$ cat src/rtl/fetch_sequencer.sv
// fetch_sequencer: command-driven controller for the instruction-fetch stage.
// It decodes UART command bytes, streams a length-prefixed program into
// instruction memory through the bootloader byte port, and sequences the PC
// (free-run with watchdog, single-step, PC clear).
`timescale 1ns/1ps
module fetch_sequencer #(
  parameter int unsigned           NB_BYTE        = 8,
  parameter int unsigned           NB_LEN         = 16,
  parameter int unsigned           NB_TIMEOUT     = 24,
  parameter logic [NB_TIMEOUT-1:0] TIMEOUT_CYCLES = 24'hFFFFFF
) (
  input  logic               i_clk,
  input  logic               i_reset,
  input  logic [NB_BYTE-1:0] i_rx_data,
  input  logic               i_rx_valid,
  input  logic               i_is_end,
  output logic [NB_BYTE-1:0] o_byte_de_bootloader,
  output logic               o_bootloader_write_enable,
  output logic               o_pc_enable,
  output logic               o_pc_reset,
  output logic               o_busy,
  output logic               o_done,
  output logic               o_timeout,
  output logic               o_cmd_error,
  output logic [2:0]         o_state
);

  typedef enum logic [2:0] {
    ST_IDLE   = 3'd0,
    ST_LEN_HI = 3'd1,
    ST_LEN_LO = 3'd2,
    ST_LOAD   = 3'd3,
    ST_RUN    = 3'd4,
    ST_STEP   = 3'd5,
    ST_FINISH = 3'd6
  } state_t;

  localparam logic [NB_BYTE-1:0]    CMD_LOAD  = NB_BYTE'(8'h4C);
  localparam logic [NB_BYTE-1:0]    CMD_RUN   = NB_BYTE'(8'h52);
  localparam logic [NB_BYTE-1:0]    CMD_STEP  = NB_BYTE'(8'h53);
  localparam logic [NB_BYTE-1:0]    CMD_PCRST = NB_BYTE'(8'h50);
  localparam logic [NB_TIMEOUT-1:0] WDOG_LAST = TIMEOUT_CYCLES - NB_TIMEOUT'(1);

  state_t              state_q, state_d;
  logic [NB_BYTE-1:0]  len_hi_q, len_hi_d;
  logic [NB_LEN-1:0]   remaining_q, remaining_d;
  logic [NB_TIMEOUT-1:0] wdog_q, wdog_d;
  logic [NB_BYTE-1:0]  wr_byte_q, wr_byte_d;
  logic                wr_en_q, wr_en_d;

  logic [NB_LEN-1:0]   rx_length;
  logic                wdog_hit;
  logic                idle_cmd;

  assign rx_length = NB_LEN'({len_hi_q, i_rx_data});
  assign wdog_hit  = (wdog_q == WDOG_LAST);
  assign idle_cmd  = (state_q == ST_IDLE) && i_rx_valid;

  // State register and datapath flops; reset aborts any load or run at once.
  always_ff @(posedge i_clk or negedge i_reset) begin
    if (!i_reset) begin
      state_q     <= ST_IDLE;
      len_hi_q    <= '0;
      remaining_q <= '0;
      wdog_q      <= '0;
      wr_byte_q   <= '0;
      wr_en_q     <= 1'b0;
    end else begin
      state_q     <= state_d;
      len_hi_q    <= len_hi_d;
      remaining_q <= remaining_d;
      wdog_q      <= wdog_d;
      wr_byte_q   <= wr_byte_d;
      wr_en_q     <= wr_en_d;
    end
  end

  // Next-state and datapath update logic.
  always_comb begin
    state_d     = state_q;
    len_hi_d    = len_hi_q;
    remaining_d = remaining_q;
    wdog_d      = '0;
    wr_byte_d   = wr_byte_q;
    wr_en_d     = 1'b0;
    case (state_q)
      ST_IDLE: begin
        if (i_rx_valid) begin
          case (i_rx_data)
            CMD_LOAD: state_d = ST_LEN_HI;
            CMD_RUN:  state_d = ST_RUN;
            CMD_STEP: state_d = ST_STEP;
            default:  state_d = ST_IDLE;
          endcase
        end
      end
      ST_LEN_HI: begin
        if (i_rx_valid) begin
          len_hi_d = i_rx_data;
          state_d  = ST_LEN_LO;
        end
      end
      ST_LEN_LO: begin
        if (i_rx_valid) begin
          if (rx_length == '0) begin
            state_d = ST_FINISH;
          end else begin
            remaining_d = rx_length;
            state_d     = ST_LOAD;
          end
        end
      end
      ST_LOAD: begin
        if (i_rx_valid) begin
          wr_byte_d = i_rx_data;
          wr_en_d   = 1'b1;
          if (remaining_q != '0) begin
            remaining_d = remaining_q - NB_LEN'(1);
          end
          if (remaining_q <= NB_LEN'(1)) begin
            state_d = ST_FINISH;
          end
        end
      end
      ST_RUN: begin
        wdog_d = wdog_q + NB_TIMEOUT'(1);
        if (i_is_end || wdog_hit) begin
          state_d = ST_IDLE;
        end
      end
      ST_STEP:   state_d = ST_IDLE;
      ST_FINISH: state_d = ST_IDLE;
      default:   state_d = ST_IDLE;
    endcase
  end

  // Output decode; pulses are Mealy on the state and the current inputs.
  always_comb begin
    o_pc_enable = 1'b0;
    o_pc_reset  = 1'b0;
    o_done      = 1'b0;
    o_timeout   = 1'b0;
    o_cmd_error = 1'b0;
    case (state_q)
      ST_IDLE: begin
        if (idle_cmd) begin
          if (i_rx_data == CMD_PCRST) begin
            o_pc_reset = 1'b1;
            o_done     = 1'b1;
          end else if ((i_rx_data != CMD_LOAD) && (i_rx_data != CMD_RUN) &&
                       (i_rx_data != CMD_STEP)) begin
            o_cmd_error = 1'b1;
          end
        end
      end
      ST_RUN: begin
        o_pc_enable = !i_is_end;
        o_done      = i_is_end;
        o_timeout   = !i_is_end && wdog_hit;
      end
      ST_STEP: begin
        o_pc_enable = !i_is_end;
        o_done      = 1'b1;
      end
      ST_FINISH: begin
        o_pc_reset = 1'b1;
        o_done     = 1'b1;
      end
      default: ;
    endcase
  end

  assign o_busy                    = (state_q != ST_IDLE);
  assign o_state                   = state_q;
  assign o_byte_de_bootloader      = wr_byte_q;
  assign o_bootloader_write_enable = wr_en_q;

endmodule

$ cat config.mk
export PLATFORM = asap7
export DESIGN_NAME = fetch_sequencer
export DESIGN_NICKNAME = d
export VERILOG_FILES = /design/src/rtl/fetch_sequencer.sv
export SDC_FILE = /design/constraint.sdc
export NUM_CORES = 1
export LEC_CHECK = 0
export ABC_AREA = 1
export ABC_CLOCK_PERIOD_IN_PS = 300
export BUFFER_PORTS_ARGS = -buffer_cell BUFx2_ASAP7_75t_R
export CORE_AREA = 1 1 11.9 12.1
export CORNER = TC
export CTS_BUF_LIST = BUFx8_ASAP7_75t_R
export DETAILED_ROUTE_END_ITERATION = 10
export DIE_AREA = 0 0 12.9 13.1
export HOLD_SLACK_MARGIN = 5.0
export PLACE_DENSITY_LB_ADDON = 0.08
export SLEW_MARGIN = 20
export SYNTH_ARGS = -nofsm -noshare
export SYNTH_HDL_FRONTEND = slang
export SYNTH_SLANG_ARGS = --single-unit
$ cat constraint.sdc
# times in ps, capacitances in fF
create_clock -name i_clk -period 300 [get_ports i_clk]
set_clock_uncertainty 15 [all_clocks]
set_input_delay 60 -clock i_clk [delete_from_list [all_inputs] [get_ports i_clk]]
set_output_delay 60 -clock i_clk [all_outputs]
set_load 0.5 [all_outputs]
## Yosys cells after proc, flatten, opt, wreduce, memory -nomap -nowiden

Cells that the tools add are included.

- Shift-type cells: 0
- $mul: 0
- Equality and inequality tests: 22
- Mux-type cells: 27
- $lt $le $gt $ge: 1
- Bitwise logic cells: 0
- Reductions and logical operators: 17
- Add/sub/neg operators: 2
- Divide/modulo/power cells: 0

Operators with widths:

| cell | number |
|---|---|
| $mux 16 | 4 |
| $eq 8x7->1 const B | 4 |
| $pmux 16 s2 | 1 |
| $add 24x1->24 const B | 1 |
| $eq 24x24->1 const B | 1 |
| $mux 24 | 1 |
| $ne 8x7->1 const B | 3 |
| $mux 3 | 7 |
| $le 16x1->1 const B | 1 |
| $logic_not 16->1 | 1 |
| $ne 2x2->1 const B | 8 |
| $reduce_bool 16->1 | 1 |
| $sub 16x1->16 const B | 1 |
| $pmux 3 s5 | 1 |
| $mux 1 | 10 |
| $eq 3x3->1 const B | 3 |
| $pmux 3 s3 | 1 |
| $eq 3x2->1 const B | 2 |
| $reduce_and 6->1 | 1 |
| $reduce_and 5->1 | 1 |
| $logic_and 1x1->1 | 4 |
| $reduce_and 2->1 | 2 |
| $reduce_or 2->1 | 2 |
| $eq 3x1->1 const B | 1 |
| other kinds (7) | 7 |

- Logic and storage cells: 75
- Memory bits (read-only): 0
- Memories kept: 0
- Latch bits: 0
- RAM bits: 0
- Flip-flop bits (word level): 60
- Output and inout bits: 18
- Input port bits: 12

## Logic depth before layout (Yosys ltp)

Gate-level depths: netlist (run 1).

- Depth after elaboration: 7
- Gate-level depth with buffers: 10
- Mapped depth without buffers: 9

## Worst setup path before layout (run 1)

No wires, ideal clock.

- Kind: flip-flop to flip-flop
- Start point: register remaining_q[4]
- End point: register remaining_q[0]
- Path buffers: 1
- Required time: 259.8 ps
- Period minus slack after synthesis: 285.6 ps
- Cell stages (with the launch flop): 9
- Arrival time: 245.4 ps
- Library setup time: 25.2 ps
- Setup slack: 14.4 ps
- Cell sequence: DFFASRHQNx1 > NAND2x1 > NOR2x1 > NAND2x2 > NOR2x2 > NAND2x2 > NAND2x2 > BUFx4f > OAI21x1

- Longest elaborated chain between the ends: 3

Ends and longest elaborated chain:

| item | line | source |
|---|---|---|
| start: declaration | 46 | `logic [NB_LEN-1:0] remaining_q, remaining_d;` |
| start signal: assignment | 71 | `remaining_q <= remaining_d;` |
| $reduce_bool 16->1 | 117 | `if (remaining_q != '0) begin` |
| $ne 2x2->1 (no line) | - |  |
| $reduce_and 5->1 (no line) | - |  |

No other way between the ends.
A chain may end at the register's enable or synchronous reset.

## Worst setup path after layout (run 1)

- Start point: register state_q[1], in the netlist o_state[1]
- End point: output port o_done

- Longest elaborated chain between the ends: 4
- Elaborated cells on any way between the ends: 8
- Those cells by class: eq/ne: 3; mux: 2; reduce/logical: 3

Ends and longest elaborated chain:

| item | line | source |
|---|---|---|
| start: declaration | 44 | `state_t state_q, state_d;` |
| start signal: assignment | 69 | `state_q <= state_d;` |
| $logic_not 3->1 | 57, 144 |  |
| $logic_and 1x1->1 | 57 | `assign idle_cmd = (state_q == ST_IDLE) && i_rx_valid;` |
| $mux 1 | 146 | `if (idle_cmd) begin` |
| $pmux 1 s3 * | 144 | `case (state_q)` |
| end: declaration | 22 | `output logic o_done,` |

Mark *: on every way between the ends. The rest lies on a longest branch, timed or not.

==> impl_metrics.tcl, run 1 <==
set metrics [dict create \
    p_total_w 0.00115 \
    pin_count 30 \
    grt_usage 0.0817 \
    firstDrtPassIters 3 \
    cts-root-buf "BUFx8" \
    syn_area_um2 57.5 \
    rsz0062_at_grt "yes" \
    core-area_um2 117 \
    synth_top_area_cell "DFFASRHQNx1" \
    start_util 0.491 \
    port_buffers 29 \
    finalCritPeriodShare 1.07 \
    numCtsBuffers 9 \
    fp.dieH_um 13.1 \
    ys.flop_type "DFFASRHQNx1" \
    dp_hpwl_um 803 \
    grt_pass1_vias 3763 \
    p_sw_frac 0.404 \
    clock_latency_ps 52 \
    synth-seq-cells 60 \
    nets 606 \
    vias 4066 \
    pwr-share-clk 0.185 \
    dp_worst_setup_slack_ps 3.91 \
    antenna_left 0 \
    dieArea_um2 169 \
    drc_errors 0 \
    worst_slack_ps -20.4 \
    clkTransAtPathRegs_ps 14 \
    insertedDiodeCount 0 \
    grt_pass1_wl_mm 1.79 \
    ys_async_sr_fraction 1.00 \
    crit_required_ps 225 \
    setup_viol_count_final 6 \
    powerDensity_nw_per_um2 16000 \
    gp_congestion 0.545 \
    wire_per_inst_um 1.55 \
    synth_cells 447 \
    row_count 40 \
    grt_max_degree 30 \
    clock_path_buffers 2 \
    synth_cell_types 30 \
    crit_arrival_ps 245 \
    period_needed_ps 320 \
    drive_gt1_frac 0.278 \
    vdd_drop_max_uv 8910 \
    synth.most_common_cell "NAND2x1" \
    worstPathMaxFanout 3 \
    seqPwrFrac 0.309 \
    cts_sinks 60 \
    via_per_inst 6.01 \
    violations "negative setup slack" \
    p_comb_frac 0.506 \
    finalHoldViolCount 0 \
    outcome "finished, violations left" \
    cts_max_level 3 \
    syn_to_final_growth_pct 24.8 \
    synth.top_cell.area_share 0.396 \
    r2r_cells 10 \
    drtIter0Drc 50 \
    synth.yosys.seq_area_share 0.396 \
    power.internal_w 0.000685 \
    worst_pin_slew_ps 140 \
    worst_setup_path_start_kind "flip-flop" \
    relSlewSlack 0.564 \
    drv_cap 0 \
    totalWireLength_mm 1.05 \
    overflow 0 \
    finalMaxSlewViolations 0 \
    dieWidth_um 12.9 \
    worstSetupPathType "flip-flop to primary output" \
    power_leakage_nw 52.6 \
    p_switching_w 0.000463 \
    yosysWarningCount 1 \
    avgSynthCellArea_um2 0.129 \
    yosys-top-cells-area "DFFASRHQNx1 40%, NAND2x1 12%, NOR2x1 9.0%, OAI21x1 6.7%, INVx1 4.5%" \
    worst_setup_path_end_kind "primary output" \
    hold_class "input port to async pin" \
    synthTopCellsByCount "77 x NAND2x1, 60 x DFFASRHQNx1, 59 x INVx1, 59 x NOR2x1, 33 x OAI21x1" \
    fmax_mhz 3120 \
    cts_tree "built" \
]
## metal layers
metal	GRT usage	routed length, um
M2	0.212	465
M3	0.150	485
M4	0.0163	76
M5	0.0261	24
M6	0	0
M7	0	0
## flip-flops by register name (all words and copies together), names as in the netlist
signal and cells:
o_state 3, o_byte_de_bootloader 8, remaining_q 16, o_bootloader_write_enable 1
len_hi_q 8, wdog_q 24
## final cells by class
cell class	instances	area, um2
fill	665	45.5
multi-input combinational	310	31.1
sequential	60	22.7
timing repair buffer	90	8.02
inverter	63	2.84
tie	60	2.62
tap	80	2.33
clock buffer	11	1.92
clock inverter	3	0.175
## layout by cell type (no fill, tap or decap), types with 22 or more instances in the layout
cell         netlist  layout
BUFx2              9      26
INVx1             59      59
OAI21x1           33      33
BUFx3              1      55
TIEHIx1            1      60
AND3x1            22      22
NAND2x1           77      73
NOR2x1            59      58
DFFASRHQNx1       60      60
AO21x1            23      23
## per-stage QoR
stage                     hold slack (ps)   util  cell area (um2)  setup TNS [ps]  std cells
after floorplan                      23.8      -             60.1               0        506
after global placement               45.5  0.571             66.9               0        639
after detailed placement             45.9  0.571             66.9               0        639
after CTS                            15.9  0.604             70.8           -57.3        669
after global routing                 16.0  0.612             71.7            -221        677
final                                13.7  0.612             71.7           -48.7        677
## path summary, 6_finish.rpt
check,startpoint,end,slack [ps]
worst max-delay path,o_state[1],o_done,-20
worst min-delay path,i_reset,remaining_q[7],14
worst max register to register,o_state[1],remaining_q[15],-2
worst min register to register,wdog_q[23],wdog_q[23],51
max in group asynchronous,i_reset,wdog_q[9],171
min in group i_clk,i_rx_data[7],o_byte_de_bootloader[7],18
## power by group through the flow
stage                     Clock (W)  Sequential [W]  Combinational [W]
after floorplan                   0        0.000356           0.000433
after global placement            0        0.000357           0.000540
after detailed placement          0        0.000358           0.000544
after CTS                  0.000216        0.000355           0.000574
after global routing       0.000224        0.000359           0.000613
final                      0.000213        0.000355           0.000581
## cell families (layout without fill, tap and decap cells)
group | Yosys count | count (layout) | synth area share
simple gates | 206 | 206 | 0.333
other cells | 1 | 60 | 0.000761
flops | 60 | 60 | 0.396
compound gates | 97 | 97 | 0.182
xor+xnor | 7 | 7 | 0.0195
buf+inv | 76 | 167 | 0.0692
## repair_timing
action / CTS / global route
cloned: 0 / 2
setup buffers: 16 / 6
resized for setup: 9 / 9
pin swaps: 10 / 8
endpoints found under the setup margin: 5 / 25
hold buffers: 0 / 0
## worst max-delay path: stages (launching register included)
cell         delay [ps]
DFFASRHQNx1          76
INVx2                18
BUFx6f               19
AND3x1               22
AO21x1               19
INVx1                11
NAND2x1              10
BUFx3                17
(Power assumes the default switching activity.)
==> run 2: changes to the inputs <==
--- a/config.mk
+++ b/config.mk
@@ -14,7 +14,7 @@
 export DETAILED_ROUTE_END_ITERATION = 10
 export DIE_AREA = 0 0 12.9 13.1
 export HOLD_SLACK_MARGIN = 5.0
-export PLACE_DENSITY_LB_ADDON = 0.08
+export PLACE_DENSITY_LB_ADDON = 0.2
 export SLEW_MARGIN = 20
 export SYNTH_ARGS = -nofsm -noshare
 export SYNTH_HDL_FRONTEND = slang
==> impl_metrics.tcl, run 2 (synthesis results as in run 1) <==
set metrics [dict create \
    outcome "finished, violations left" \
    violations "negative setup slack" \
    dieArea_um2 169 \
    dp_hpwl_um 805 \
    cts_sinks 60 \
    relSlewSlack 0.706 \
    grt_pass1_wl_mm 1.77 \
    worstReg2RegStart "o_state[2]" \
    fmax_mhz 3080 \
    cts_tree "built" \
    vias 4203 \
    dieWidth_um 12.9 \
    worst_setup_path_start_kind "flip-flop" \
    top_register "wdog_q" \
    startpoint "o_state[1]" \
    crit_arrival_ps 249 \
    cts-root-buf "BUFx8" \
    syn_to_final_growth_pct 25.1 \
    overflow 0 \
    totalWireLength_mm 1.05 \
    power_leakage_nw 52.4 \
    reg_top3 "wdog_q: 24 flops, remaining_q: 16 flops" \
    crit_required_ps 225 \
    worst_setup_path_end_kind "primary output" \
    core-area_um2 117 \
    grt_pass1_vias 3889 \
    grt_max_degree 23 \
    cts_max_level 3 \
    finalCritPeriodShare 1.08 \
    drc_errors 0 \
    mostFrequentLayoutCells "76 x NAND2x1, 64 x INVx1, 61 x BUFx3" \
    dp.cells 646 \
    nets 612 \
    fp.dieH_um 13.1 \
    row_count 40 \
    worstPathMaxFanout 2 \
    hold_class "input port to async pin" \
    drive_gt1_frac 0.274 \
    final_common_cell "NAND2x1" \
    worst_slack_ps -24.5 \
    placed_area_um2 67.5 \
    final_cells 685 \
    p_total_w 0.00115 \
    drv_cap 0 \
    largest_reg_flops 24 \
    finalMaxSlewViolations 0 \
    worstSetupPathType "flip-flop to primary output" \
    rsz0062_at_grt "yes" \
    firstDrtPassIters 4 \
    worst_pin_slew_ps 94.2 \
    finalHoldViolCount 0 \
    period_needed_ps 324 \
    fin_area_um2 72.0 \
    clock_path_buffers 2 \
    drtIter0Drc 79 \
    setup_viol_count_final 4 \
    numCtsBuffers 9 \
    dp_worst_setup_slack_ps -8.77 \
    antenna_left 0 \
    start_util 0.491 \
    fillCellCount 640 \
    insertedDiodeCount 0 \
    clock_latency_ps 53 \
    port_buffers 29 \
    gp_congestion 0.546 \
    powerDensity_nw_per_um2 16000 \
    via_per_inst 6.14 \
    pin_count 30 \
    vdd_drop_max_uv 8270 \
    clkTransAtPathRegs_ps 16 \
    wire_per_inst_um 1.53 \
    grt_usage 0.0813 \
    fin_util 0.614 \
]
## run 2: routing by layer
metal	track usage	wire [um]
M2	0.203	440
M3	0.155	493
M4	0.0220	97
M5	0.0206	18
M6	0	0
M7	0	0
## run 2: worst paths after layout
kind / slack [ps] / cells after the start / end
hold reg to reg: 51 / 1 / wdog_q[23]
hold / removal: 17 / 2 / remaining_q[6]
setup / recovery: -24 / 7 / o_done
min in group i_clk: 18 / 2 / o_byte_de_bootloader[7]
setup reg to reg: 8 / 8 / remaining_q[15]
max in group asynchronous: 174 / 3 / o_byte_de_bootloader[2]
## run 2: final cells by class
type	count	area [um2]	area share
clock buffers	9	1.57	0.0219
well taps	80	2.33	0.0324
clock inverters	7	0.350	0.00486
multi-input cells	311	31.1	0.432
inverters	63	2.83	0.0393
repair buffers	95	8.44	0.117
flip-flops and latches	60	22.7	0.316
tie cells	60	2.62	0.0365
## run 2: per-stage QoR
step	hold slack (ps)	setup TNS [ps]
after global routing	16.3	-111
after global placement	45.4	-8.06
after detailed placement	47.6	-48.7
after floorplan	23.8	0
final	17.4	-75.2
after CTS	16.9	-76.0
## run 2: critical path, stage by stage, from the launching register on
cell and delay [ps]:
DFFASRHQNx1 63, BUFx3 27, BUFx6f 17, AND3x1 27, AO21x1 25, INVx1 12, NAND2x1 10, BUFx3 17
## run 2: where the power goes
group	internal, W	switching (W)
registers	0.000287	0.0000530
clock network	0.000106	0.0000888
logic	0.000288	0.000328
total	0.000681	0.000470
## run 2: timing repair
action,CTS,global route
gates cloned,0,3
hold endpoints to repair,7,0
hold buffers,1,0
setup buffers,13,6
pin swaps,7,7
setup endpoints to repair,5,20
gates resized for setup,8,10
==> run 3: changes to the inputs <==
--- a/config.mk
+++ b/config.mk
@@ -10,7 +10,6 @@
 export BUFFER_PORTS_ARGS = -buffer_cell BUFx2_ASAP7_75t_R
 export CORE_AREA = 1 1 11.9 12.1
 export CORNER = TC
-export CTS_BUF_LIST = BUFx8_ASAP7_75t_R
 export DETAILED_ROUTE_END_ITERATION = 10
 export DIE_AREA = 0 0 12.9 13.1
 export HOLD_SLACK_MARGIN = 5.0
==> impl_metrics.tcl, run 3 (synthesis results as in run 1) <==
set metrics [dict create \
    crit_arrival_ps 261 \
    power_leakage_nw 52.9 \
    cts_sinks 60 \
    hold_ws_ps 6.90 \
    grt_pass1_vias 3896 \
    dp.cells 646 \
    reg2reg_to "remaining_q[1]" \
    via_per_inst 6.13 \
    reg2reg_slack_ps 11 \
    row_count 40 \
    crit_family "buffers and inverters" \
    clock_path_buffers 2 \
    finalHoldViolCount 0 \
    cts-root-buf "BUFx4" \
    worst_pin_slew_ps 94.0 \
    firstDrtPassIters 3 \
    worstPathMaxFanout 2 \
    worstReg2RegStart "o_state[2]" \
    hold_class "input port to async pin" \
    reg_top3 "wdog_q: 24 flops, remaining_q: 16 flops" \
    insertedDiodeCount 0 \
    vias 4224 \
    final_cells 689 \
    rsz0062_at_grt "yes" \
    cp_slowest_cell "DFFASRHQNx1" \
    numCtsBuffers 9 \
    nets 616 \
    violations "negative setup slack" \
    outcome "finished, violations left" \
    core-area_um2 117 \
    worst_setup_path_end_kind "primary output" \
    cts_tree "built" \
    crit_required_ps 225 \
    worstSetupPathType "flip-flop to primary output" \
    totalWireLength_mm 1.08 \
    grt_pass1_wl_mm 1.77 \
    p_total_w 0.00114 \
    worstPathCellList "BUFx3 > BUFx6f > AND3x1 > AO21x1 > INVx1 > NAND2x1 > BUFx3" \
    fillCellCount 638 \
    dp_hpwl_um 805 \
    start_util 0.491 \
    grt_usage 0.0819 \
    antenna_left 0 \
    clkTransAtPathRegs_ps 21 \
    crit_top_cell "BUFx3" \
    top_register "wdog_q" \
    syn_to_final_growth_pct 25.5 \
    vdd_drop_max_uv 8470 \
    pin_count 30 \
    setup_viol_count_final 5 \
    fmax_mhz 2980 \
    powerDensity_nw_per_um2 15700 \
    worst_slack_ps -35.9 \
    finalCritPeriodShare 1.12 \
    drtIter0Drc 82 \
    finalMaxSlewViolations 0 \
    drc_errors 0 \
    mostFrequentLayoutCells "74 x NAND2x1, 62 x BUFx3, 60 x DFFASRHQNx1, 60 x TIEHIx1, 59 x INVx1" \
    dieArea_um2 169 \
    final_common_cell "NAND2x1" \
    grt_max_degree 23 \
    fin_setup_tns_ps -126 \
    wire_per_inst_um 1.56 \
    period_needed_ps 336 \
    clock_latency_ps 62 \
    fp.dieH_um 13.1 \
    cp.buffers_inverters 4 \
    gp_congestion 0.546 \
    largest_reg_flops 24 \
    dp_worst_setup_slack_ps -8.77 \
    dieWidth_um 12.9 \
    drv_cap 0 \
    worst_path_largest_cell_delay_ps 65 \
    cts_max_level 3 \
    r2r_cells 10 \
    overflow 0 \
    worst_setup_path_start_kind "flip-flop" \
    drive_gt1_frac 0.291 \
    port_buffers 29 \
    relSlewSlack 0.706 \
]
## run 3: cell types whose count changed in the layout (fill, tap and decap cells not counted), sizes merged
cell	change
BUF	+10
INV	-6
## run 3: final cells by class
type | count | area [um2] | area share
clock buffer | 15 | 1.49 | 0.0206
clock inverter | 1 | 0.0729 | 0.00101
inverter | 63 | 2.86 | 0.0396
multi-input combinational | 311 | 31.2 | 0.432
sequential | 60 | 22.7 | 0.315
tap | 80 | 2.33 | 0.0323
tie | 60 | 2.62 | 0.0364
timing repair buffer | 99 | 8.89 | 0.123
## run 3: worst register-to-register path: stages (launching register included)
cell and delay (ps):
DFFASRHQNx1 66, BUFx3 27, BUFx3 20, AND3x4 31, INVx5 12, NOR2x2 15
NAND2x2 21, NAND2x2 21, BUFx6f 28, NAND2x1 16, OAI21x1 13
## run 3: how the worst max path moves through the flow
stage,slack (ps),cells past startpoint,endpoint,from
after floorplan,14,8,remaining_q[0],remaining_q[4]
final,-36,7,o_done,o_state[1]
after detailed placement,-9,11,remaining_q[1],i_rx_data[5]
after CTS,-36,7,o_done,o_state[2]
after global routing,-47,7,o_done,o_state[1]
after global placement,-2,11,remaining_q[0],i_rx_data[5]
## run 3: timing repair
action,in CTS,in global routing
endpoints found under the hold margin,18,1
setup endpoints to repair,5,21
hold buffers,1,1
setup buffers,13,9
cloned,0,3
pin swaps,7,8
resized for setup,7,19
## run 3: report_power, final
group | internal [W] | total, W | leakage [nW] | switching [W]
registers | 0.000285 | 0.000339 | 9.57 | 0.0000537
logic | 0.000296 | 0.000629 | 41.5 | 0.000333
clock network | 0.0000851 | 0.000168 | 1.80 | 0.0000833
total | 0.000666 | 0.00114 | 52.9 | 0.000470
## run 3: per-stage QoR
step | area, um2 | util
2_1_floorplan | 60.1 | -
3_5_place_dp | 67.5 | 0.575
4_1_cts | 70.4 | 0.601
5_1_grt | 72.2 | 0.616
3_3_place_gp | 67.5 | 0.575
6_report | 72.2 | 0.616
## run 3: metal layers
metal	part of all wire	wire length, um	vias up	global-route usage
M6	0	0	0	0
M4	0.092	99	22	0.0185
M5	0.021	23	0	0.0281
M7	0	0	-	0
M1	-	-	1675	-
M3	0.47	510	202	0.155
M2	0.41	444	2325	0.203
